[src/rtl/watch_pkg.sv]
// Shared types and constants for the watch time-setting logic:
// FSM state encoding, field indices, per-field limits and wrap helpers.
package watch_pkg;

  typedef enum logic [1:0] {
    ST_IDLE   = 2'd0,
    ST_LOAD   = 2'd1,
    ST_EDIT   = 2'd2,
    ST_COMMIT = 2'd3
  } state_t;

  // Field index as shown on the cursor output
  localparam logic [2:0] FLD_YEAR  = 3'd0;
  localparam logic [2:0] FLD_MONTH = 3'd1;
  localparam logic [2:0] FLD_DAY   = 3'd2;
  localparam logic [2:0] FLD_HOUR  = 3'd3;
  localparam logic [2:0] FLD_MIN   = 3'd4;
  localparam logic [2:0] FLD_SEC   = 3'd5;

  // Per-field limits (year upper bound is a module parameter)
  localparam logic [7:0] YEAR_MIN  = 8'd0;
  localparam logic [7:0] MONTH_MIN = 8'd1;
  localparam logic [7:0] MONTH_MAX = 8'd12;
  localparam logic [7:0] DAY_MIN   = 8'd1;
  localparam logic [7:0] DAY_MAX   = 8'd31;
  localparam logic [7:0] HOUR_MIN  = 8'd0;
  localparam logic [7:0] HOUR_MAX  = 8'd23;
  localparam logic [7:0] MIN_MIN   = 8'd0;
  localparam logic [7:0] MIN_MAX   = 8'd59;
  localparam logic [7:0] SEC_MIN   = 8'd0;
  localparam logic [7:0] SEC_MAX   = 8'd59;

  // Button bit positions in sw_in
  localparam int SW_DOWN    = 0;
  localparam int SW_UP      = 1;
  localparam int SW_NEXT    = 2;
  localparam int SW_CONFIRM = 3;

  // One step up or down inside [lo, hi], wrapping at both ends
  function automatic logic [7:0] step_wrap(input logic [7:0] v, input logic [7:0] lo,
                                           input logic [7:0] hi, input logic up);
    if (up) return (v >= hi) ? lo : v + 8'd1;
    else    return (v <= lo) ? hi : v - 8'd1;
  endfunction

  // Calendar length of a month; leap years are those divisible by four
  function automatic logic [7:0] days_in_month(input logic [7:0] m, input logic [7:0] y);
    case (m)
      8'd2:                     return (y[1:0] == 2'b00) ? 8'd29 : 8'd28;
      8'd4, 8'd6, 8'd9, 8'd11:  return 8'd30;
      default:                  return DAY_MAX;
    endcase
  endfunction

endpackage

[src/rtl/sw_edge.sv]
// Registered rising-edge detector for a bank of button levels.
// The pulse is high in the cycle the level is first seen high.
module sw_edge #(
  parameter int W = 4
) (
  input  logic         clk,
  input  logic         rst,
  input  logic [W-1:0] sw,
  output logic [W-1:0] rise
);

  logic [W-1:0] prev_q;

  // Remember last cycle's button levels
  always_ff @(posedge clk or negedge rst) begin
    if (!rst) prev_q <= '0;
    else      prev_q <= sw;
  end

  assign rise = sw & ~prev_q;

endmodule

[src/rtl/time_set_ctrl.sv]
// Time-setting controller: captures the running time, lets the user edit
// each field with next/up/down buttons, and emits a one-cycle load strobe
// with the edited time on confirm.
// Optional macro MONTH_DAYS_EN: day limit follows the month (with leap
// years) and the day is clamped when month or year changes; otherwise the
// day always ranges 1..31.
module time_set_ctrl
  import watch_pkg::*;
#(
  parameter int YEAR_MAX = 99
) (
  input  logic        clk,
  input  logic        rst,
  input  logic        active,
  input  logic [3:0]  sw_in,
  input  logic [7:0]  year,
  input  logic [7:0]  month,
  input  logic [7:0]  day,
  input  logic [7:0]  hour,
  input  logic [7:0]  minute,
  input  logic [7:0]  second,
  output logic [47:0] bin_time,
  output logic        en_time,
  output logic [2:0]  cursor,
  output logic        busy
);

  localparam logic [7:0] YMAX = 8'(YEAR_MAX);

  state_t     state_q, state_n;
  logic       active_q;
  logic       armed_q;
  logic       act_rise;
  logic [3:0] sw_rise;

  logic [7:0] year_sh, month_sh, day_sh, hour_sh, min_sh, sec_sh;
  logic [7:0] year_n, month_n, day_n, hour_n, min_n, sec_n;
  logic [2:0] cursor_n;
  logic [7:0] ld_dmax;
  logic [7:0] cur_dmax;
`ifdef MONTH_DAYS_EN
  logic [7:0] new_dmax;
`endif
  logic       do_confirm;

  sw_edge #(.W(4)) u_sw_edge (
    .clk  (clk),
    .rst  (rst),
    .sw   (sw_in),
    .rise (sw_rise)
  );

  // armed_q blocks a false "rise" when active is already high at reset release
  assign act_rise   = active & ~active_q & armed_q;
  assign do_confirm = (state_q == ST_EDIT) && active && sw_rise[SW_CONFIRM];

  // State register and set-mode request edge detector
  always_ff @(posedge clk or negedge rst) begin
    if (!rst) begin
      state_q  <= ST_IDLE;
      active_q <= 1'b0;
      armed_q  <= 1'b0;
    end else begin
      state_q  <= state_n;
      active_q <= active;
      armed_q  <= 1'b1;
    end
  end

  // Next-state: dropping active cancels and takes priority over confirm
  always_comb begin
    state_n = state_q;
    case (state_q)
      ST_IDLE:   if (act_rise) state_n = ST_LOAD;
      ST_LOAD:   state_n = active ? ST_EDIT : ST_IDLE;
      ST_EDIT: begin
        if (!active)                      state_n = ST_IDLE;
        else if (sw_rise[SW_CONFIRM])     state_n = ST_COMMIT;
      end
      ST_COMMIT: state_n = ST_IDLE;
      default:   state_n = ST_IDLE;
    endcase
  end

  // Shadow field updates: capture with range repair, then button edits
  always_comb begin
    year_n   = year_sh;
    month_n  = month_sh;
    day_n    = day_sh;
    hour_n   = hour_sh;
    min_n    = min_sh;
    sec_n    = sec_sh;
    cursor_n = cursor;
    ld_dmax  = DAY_MAX;
    cur_dmax = DAY_MAX;
`ifdef MONTH_DAYS_EN
    new_dmax = DAY_MAX;
    cur_dmax = days_in_month(month_sh, year_sh);
`endif
    case (state_q)
      ST_LOAD: begin
        year_n  = (year > YMAX) ? YEAR_MIN : year;
        month_n = (month < MONTH_MIN || month > MONTH_MAX) ? MONTH_MIN : month;
`ifdef MONTH_DAYS_EN
        ld_dmax = days_in_month(month_n, year_n);
`endif
        day_n    = (day < DAY_MIN || day > ld_dmax) ? DAY_MIN : day;
        hour_n   = (hour   > HOUR_MAX) ? HOUR_MIN : hour;
        min_n    = (minute > MIN_MAX)  ? MIN_MIN  : minute;
        sec_n    = (second > SEC_MAX)  ? SEC_MIN  : second;
        cursor_n = FLD_YEAR;
      end
      ST_EDIT: begin
        if (active && !sw_rise[SW_CONFIRM]) begin
          if (sw_rise[SW_NEXT]) begin
            cursor_n = (cursor == FLD_SEC) ? FLD_YEAR : cursor + 3'd1;
          end else if (sw_rise[SW_UP] ^ sw_rise[SW_DOWN]) begin
            case (cursor)
              FLD_YEAR:  year_n  = step_wrap(year_sh,  YEAR_MIN,  YMAX,      sw_rise[SW_UP]);
              FLD_MONTH: month_n = step_wrap(month_sh, MONTH_MIN, MONTH_MAX, sw_rise[SW_UP]);
              FLD_DAY:   day_n   = step_wrap(day_sh,   DAY_MIN,   cur_dmax,  sw_rise[SW_UP]);
              FLD_HOUR:  hour_n  = step_wrap(hour_sh,  HOUR_MIN,  HOUR_MAX,  sw_rise[SW_UP]);
              FLD_MIN:   min_n   = step_wrap(min_sh,   MIN_MIN,   MIN_MAX,   sw_rise[SW_UP]);
              FLD_SEC:   sec_n   = step_wrap(sec_sh,   SEC_MIN,   SEC_MAX,   sw_rise[SW_UP]);
              default:   ;
            endcase
`ifdef MONTH_DAYS_EN
            // A day edit stays within the current month, so clamping here
            // only ever bites when month or year just changed
            new_dmax = days_in_month(month_n, year_n);
            if (day_n > new_dmax) day_n = new_dmax;
`endif
          end
        end
      end
      default: ;
    endcase
  end

  // Shadow registers and cursor
  always_ff @(posedge clk or negedge rst) begin
    if (!rst) begin
      year_sh  <= '0;
      month_sh <= '0;
      day_sh   <= '0;
      hour_sh  <= '0;
      min_sh   <= '0;
      sec_sh   <= '0;
      cursor   <= FLD_YEAR;
    end else begin
      year_sh  <= year_n;
      month_sh <= month_n;
      day_sh   <= day_n;
      hour_sh  <= hour_n;
      min_sh   <= min_n;
      sec_sh   <= sec_n;
      cursor   <= cursor_n;
    end
  end

  // Committed time: loaded on the confirm edge so it is valid during COMMIT
  always_ff @(posedge clk or negedge rst) begin
    if (!rst)            bin_time <= '0;
    else if (do_confirm) bin_time <= {year_sh, month_sh, day_sh, hour_sh, min_sh, sec_sh};
  end

  assign en_time = (state_q == ST_COMMIT);
  assign busy    = (state_q == ST_LOAD) || (state_q == ST_EDIT);

endmodule

[config.mk]
export PLATFORM = ihp-sg13g2
export DESIGN_NAME = time_set_ctrl
export DESIGN_NICKNAME = d
export VERILOG_FILES = /design/src/rtl/watch_pkg.sv /design/src/rtl/sw_edge.sv /design/src/rtl/time_set_ctrl.sv
export SDC_FILE = /design/constraint.sdc
export NUM_CORES = 1
export LEC_CHECK = 0
export ABC_AREA = 1
export BUFFER_PORTS_ARGS = -buffer_cell sg13g2_buf_2
export CELL_PAD_IN_SITES_DETAIL_PLACEMENT = 1
export CELL_PAD_IN_SITES_GLOBAL_PLACEMENT = 1
export CORE_UTILIZATION = 30
export CTS_BUF_LIST = sg13g2_buf_4
export CTS_CLUSTER_DIAMETER = 60
export DETAILED_ROUTE_END_ITERATION = 10
export PLACE_DENSITY_LB_ADDON = 0.1
export SLEW_MARGIN = 20
export SYNTH_ARGS = -nofsm -noshare
export SYNTH_HDL_FRONTEND = slang
export SYNTH_HIERARCHICAL = 1
export SYNTH_SLANG_ARGS = --single-unit
[constraint.sdc]
create_clock -name clk -period 3 [get_ports clk]
set_input_delay 0.45 -clock clk [delete_from_list [all_inputs] [get_ports clk]]
set_output_delay 0.45 -clock clk [all_outputs]
set_load 0.02 [all_outputs]
# Word-level counts from Yosys, hierarchy flattened
# Index checks and enable logic that the tools add are counted.
[totals]
regBits = 107
latchBits = 0
ram_bits = 0
mem_bits_ro = 0
input_bits = 55
out_inout_bits = 53
elab_cells = 152
n_memories = 0
[op_classes]
n_addsub = 13
n_mul = 0
n_div = 0
magnitude_cmp = 20
eq_ne = 20
n_shift = 0
mux = 63
n_bitwise = 6
n_reduce_logical = 18
[ops]
columns = ["cell", "n"]
rows = [
  ["8-bit two-way mux", 48],
  ["8-bit one-hot mux with 2 select lines", 6],
  ["8-bit by 1-bit adder with 8-bit output (second input constant)", 6],
  ["8-bit by 1-bit <= comparator with 1-bit output (second input constant)", 6],
  ["8-bit by 1-bit subtractor with 8-bit output (second input constant)", 6],
  ["5-bit AND reduction", 6],
  ["8-bit by 5-bit greater-or-equal comparator with 1-bit output (second input constant)", 2],
  ["8-bit by 6-bit greater-or-equal comparator with 1-bit output (second input constant)", 2],
  ["8-bit by 5-bit greater-than comparator with 1-bit output (second input constant)", 2],
  ["8-bit by 6-bit greater-than comparator with 1-bit output (second input constant)", 2],
  ["8-bit by 1-bit < comparator with 1-bit output (second input constant)", 2],
  ["2-bit inequality test (second input constant)", 6],
  ["2-bit by 1-bit inequality test with 1-bit output (second input constant)", 5],
  ["3-bit two-way mux", 3],
  ["8-bit by 4-bit greater-or-equal comparator with 1-bit output (second input constant)", 1],
  ["8-bit by 7-bit greater-or-equal comparator with 1-bit output (second input constant)", 1],
  ["8-bit by 4-bit greater-than comparator with 1-bit output (second input constant)", 1],
  ["8-bit by 7-bit greater-than comparator with 1-bit output (second input constant)", 1],
  ["2-bit two-way mux", 4],
  ["2-bit one-hot mux with 4 select lines", 1],
  ["3-bit by 2-bit == test with 1-bit output (second input constant)", 2],
  ["3-bit == test (second input constant)", 2],
  ["3-bit one-hot mux with 2 select lines", 1],
  ["4-bit AND", 1],
  ["17 further kinds", 23],
]

# Depth between registers and ports, before layout
[depth]
depth_word = 8
depth_mapped = 12
depth_no_buf = 12

# Cells and area by module
# Netlist, hierarchy kept.
[modules_own_cells]
columns = ["mod", "n_inst", "cells_per_inst", "area_per_inst_um2"]
rows = [
  ["time_set_ctrl", 1, 787, 11009.6],
  ["sw_edge", 1, 12, 268.5],
]

# Worst setup path before layout
# Ideal clock, no wire load.
[synth_path]
path_kind = "input -> register"
startpoint = "input sw_in[1]"
endpoint = "register year_sh[1]"
setup_ps = 118
t_arrival_ps = 1202
required_time_ps = 2882
slack_ps = 1680
cell_stages = 12
cell_sequence = "inv_2 -> nor2_2 -> buf_8 -> nor2_2 -> nor2_2 -> nor2b_2 -> nor2_1 -> nor2b_2 -> buf_8 -> o21ai_1 -> nor2_2 -> nor2_1"
[synth_via]
elab_chain_len = 7
elab_cells_between_ends = 10
cone_classes = "1 x eq/ne; 6 x mux; 2 x bitwise; 1 x reduce/logical"
[synth_rtl]
columns = ["item", "line", "source"]
rows = [
  ["start, declared", "time_set_ctrl.sv:15", "input logic [3:0] sw_in,"],
  ["4-bit AND *", "sw_edge.sv:20", "assign rise = sw & ~prev_q;"],
  ["via sw_rise[1]", "time_set_ctrl.sv:34", "logic [3:0] sw_rise;"],
  ["8-bit two-way mux", "watch_pkg.sv:42", "if (up) return (v >= hi) ? lo : v + 8'd1;"],
  ["8-bit two-way mux", "time_set_ctrl.sv:118", "case (cursor)"],
  ["8-bit two-way mux", "time_set_ctrl.sv:117", "end else if (sw_rise[SW_UP] ^ sw_rise[SW_DOWN]) begin"],
  ["8-bit two-way mux", "time_set_ctrl.sv:115", "if (sw_rise[SW_NEXT]) begin"],
  ["8-bit two-way mux", "time_set_ctrl.sv:114", "if (active && !sw_rise[SW_CONFIRM]) begin"],
  ["8-bit one-hot mux with 2 select lines", "time_set_ctrl.sv:100", "case (state_q)"],
  ["end signal, assigned", "time_set_ctrl.sv:151", "year_sh <= year_n;"],
  ["end, declared", "time_set_ctrl.sv:36", "logic [7:0] year_sh, month_sh, day_sh, hour_sh, min_sh, sec_sh;"],
]
# Mark *: on every way through the listed nets, which the timed path passes. The rest lies on a longest branch. The select of a mux whose other input is x is not followed.
# A chain may end at the register's enable or synchronous reset.

# Worst setup path in the final report
[layout_path]
startpoint = "register state_q[1]"
endpoint = "register day_sh[6]"
[layout_via]
elab_chain_len = 3
elab_cells_between_ends = 9
cone_classes = "6 x eq/ne; 1 x mux; 2 x reduce/logical"
[layout_rtl]
columns = ["item", "line", "source"]
rows = [
  ["start, declared", "time_set_ctrl.sv:30", "state_t state_q, state_n;"],
  ["start signal, assigned", "time_set_ctrl.sv:64", "state_q <= state_n;"],
  ["2-bit == test or 2-bit by 1-bit == test with 1-bit output (tied branches)", "time_set_ctrl.sv:100", ""],
  ["2-bit by 1-bit inequality test with 1-bit output (no line) (tied with other cells)", "-", ""],
  ["5-bit AND reduction (no line)", "-", ""],
  ["end signal, assigned", "time_set_ctrl.sv:153", "day_sh <= day_n;"],
  ["end, declared", "time_set_ctrl.sv:36", ""],
]
# Several ways; a longest one is shown, not always the timed one.

==> impl_metrics.py <==
metrics = {
    "status": {
        "status": "finished with violations",
        "violations": "max-fanout violations",
    },
    "worst_setup_path": {
        "end_kind": "register",
        "crit_slowest_cell": "dfrbpq_1",
        "crit_chain": "nand2_2, buf_1, nor2_2, buf_1, nand2_1, nand2b_1, o21ai_1",
        "crit_path_start_kind": "register",
        "path_buf_inv": 2,
        "cpMostUsedCell": "buf_1",
        "max_stage_delay_ns": 0.26,
        "worstSetupPathType": "register to register",
        "worstPathArrival_ns": 1.82,
        "critPathMaxFanout": 8,
        "crit_required_ns": 3.18,
        "critical-path-top-delay-family": "simple AND/OR/NAND/NOR gates",
    },
    "finish": {
        "nNetsFinal": 999,
        "drive_above_1_share_pct": 19.7,
        "antenna_cells": 0,
        "area_delta_synth_final_pct": 10.8,
    },
    "sta": {
        "fin_setup_tns_ns": 0,
        "grt_setup_unrepaired": "no",
        "drv_slew": 0,
        "clock_skew_ns": 0.0168,
        "hold_slack_ns": 0.219,
        "period_share_pct": 54.6,
        "fmax_mhz": 611,
        "drv_fanout": 1,
        "hold_viol": 0,
        "period_needed_ns": 1.64,
        "final-setup-viol-count": 0,
        "relSlewSlack_pct": 81.1,
        "worst_pin_slew_ns": 0.473,
    },
    "floorplan": {
        "ios": 108,
        "fp.dieW_um": 229,
        "core_area_mm2": 0.0366,
        "die_area_mm2": 0.0524,
        "tapCellCount": 0,
        "start_util_pct": 30.8,
        "fp-row-count": 50,
        "die-height_um": 229,
    },
    "routing": {
        "wl_metal4_um": 351,
        "route.detailed.wl_per_inst_um": 28.3,
        "vias": 5611,
        "vias_per_cell": 5.93,
        "drt_first_pass_iters": 4,
        "antenna_left": 0,
        "drt_iter0_drc": 218,
        "metal3_wirelength_um": 12600,
        "metal2_length_um": 13800,
        "drcViolationCount": 0,
        "drt-total-wl_um": 26800,
    },
    "synth": {
        "seq_area_frac_synth_pct": 46.5,
        "synth_top_area_share_pct": 46.5,
        "synth_top_cell_by_area": "dfrbpq_1",
        "syn-num-nets": 854,
        "synth_most_common_cell": "nand2_1",
        "synth_cell_types": 32,
        "synthFlopType": "dfrbpq_1",
        "avgSynthCellArea_um2": 14.1,
        "yosys_warnings": 4,
        "synth-seq-cells": 107,
        "synth_area_leaders": "dfrbpq_1 46%, nand2_1 13%, o21ai_1 6.3%, nor2_1 5.9%, a21oi_1 3.9%",
        "synth_common_cells": "199 x nand2_1, 107 x dfrbpq_1, 92 x nor2_1, 78 x o21ai_1, 56 x inv_1",
        "synth_area_mm2": 0.0113,
        "synthCells": 799,
    },
    "cts": {
        "cts_setup_buffers": 0,
        "clk_latency_ns": 0.32,
        "htree_levels": 4,
        "hold_buffers": 0,
        "tritoncts": "built",
        "cts.clk_slew.worst_paths_ns": 0.07,
        "clkSinkCount": 107,
        "cts_resized": 0,
        "cts_buffers": 17,
        "clockBufferDepth": 2,
        "root_buffer": "buf_4",
    },
    "placed_design": {
        "gp_congestion": 0.532,
        "dpl.hpwl_um": 21600,
        "port-buffer-count": 107,
    },
    "power": {
        "p_sw_share_pct": 33.1,
        "ir_drop_mv": 5.36,
        "intPower_mw": 3.41,
        "seq_power_share_pct": 55.6,
        "power_switching_mw": 1.69,
        "comb_power_share_pct": 33.7,
        "power_density_mw_per_mm2": 408,
        "leakagePower_nw": 1460,
        "power.share.clock_pct": 10.7,
    },
    "min_path": {
        "hold_class": "input port to register",
    },
    "global_routing": {
        "grtUsageTotal_pct": 6.87,
        "grt_pass1_wl_um": 41100,
        "grt_pass1_vias": 6103,
        "grt_overflow_total": 0,
        "grt_antenna_before_repair": 0,
        "grt_start_max_net_pins": 17,
    },
    "run": {
        "cap_violations": 0,
    },
}
==> state kept, by name, summed over array words and instances (netlist names), 4 cells and up <==
name              count
bin_time             48
day_sh                8
hour_sh               8
min_sh                8
month_sh              8
sec_sh                8
u_sw_edge/prev_q      4
year_sh               8
==> layer usage <==
layer	part of all wire, %	track usage, %	vias up
Metal1	-	-	2951
Metal2	51	16.1	2613
Metal3	47	11.7	47
Metal4	1.3	0.0751	0
Metal5	0	0	-
==> metrics by stage <==
| stage | power, mW | util [%] | cells | instance area [um2] | setup WS [ns] |
|---|---|---|---|---|---|
| after floorplan | 4.06 | - | 799 | 11300 | 1.68 |
| after global placement | 4.58 | 33.4 | 925 | 12200 | 1.17 |
| after detailed placement | 4.61 | 33.4 | 925 | 12200 | 1.12 |
| after CTS | 5.16 | 34.2 | 947 | 12500 | 1.29 |
| after global routing | 5.45 | 34.2 | 947 | 12500 | 1.14 |
| final | 5.10 | 34.2 | 947 | 12500 | 1.36 |
==> worst reg2reg max path, stage delays in order, from the launching register on <==
cell,delay [ns]
dfrbpq_1,0.26
nand2_2,0.15
buf_1,0.21
nor2_2,0.23
buf_1,0.24
nand2_1,0.17
nand2b_1,0.14
o21ai_1,0.11
==> cells by family (layout without fill, tap and decap cells) <==
logic type | after synthesis | after routing | share of synthesized area (%)
AND/OR/NAND/NOR | 433 | 433 | 31.5
flip-flops | 107 | 107 | 46.5
multiplexers | 10 | 10 | 1.61
AO/OA/AOI/OAI | 132 | 132 | 10.7
buffers and inverters | 96 | 244 | 7.03
other | 1 | 1 | 0.0644
XOR/XNOR | 20 | 20 | 2.57
==> area by class of cell <==
class | instances | area [um2]
clock buffers | 17 | 247
clock inverters | 5 | 27.2
fillers | 2727 | 24100
inverters | 71 | 439
multi-input cells | 595 | 5240
flip-flops and latches | 107 | 5240
tie cells | 1 | 7.26
repair buffers | 151 | 1300
==> worst paths after layout <==
check,startpoint,end,slack (ns),cells past startpoint
setup / recovery,state_q[1]$_DFFE_PN0P_,day_sh[6]$_DFFE_PN0P_,1.36,7
hold / removal,sw_in[2],u_sw_edge/prev_q[2]$_DFF_PN0_,0.22,1
setup reg to reg,state_q[1]$_DFFE_PN0P_,day_sh[6]$_DFFE_PN0P_,1.36,7
hold reg to reg,bin_time[5]$_DFFE_PN0P_,bin_time[5]$_DFFE_PN0P_,0.29,2
max in group asynchronous,rst,sec_sh[5]$_DFFE_PN0P_,1.87,4
min in group asynchronous,rst,year_sh[5]$_DFFE_PN0P_,0.38,1
==> layout by cell type, fill, tap and decap left out <==
cell	count
dfrbpq_1	107
nor2b_1	23
tiehi	1
o21ai_1	78
nand2_2	11
nand2b_1	5
nor2b_2	2
nand3b_1	2
and3_1	1
nand2_1	199
nor2_2	24
inv_1	61
nor3_1	11
buf_2	108
inv_4	7
a21oi_1	48
nor4_1	1
mux2_1	10
or2_1	1
a22oi_1	5
buf_4	18
xnor2_1	20
nand3_1	46
nor3_2	8
a21o_1	1
inv_2	8
and2_1	2
nand2b_2	1
buf_1	42
nand4_1	4
nor2_1	92
==> power by group through the flow <==
stage	Sequential (mW)	Clock (mW)	Combinational [mW]
after floorplan	2.88	0	1.18
after global placement	2.87	0	1.71
after detailed placement	2.87	0	1.74
after CTS	2.84	0.566	1.75
after global routing	2.89	0.615	1.95
final	2.84	0.546	1.72
(Power assumes the default switching activity.)
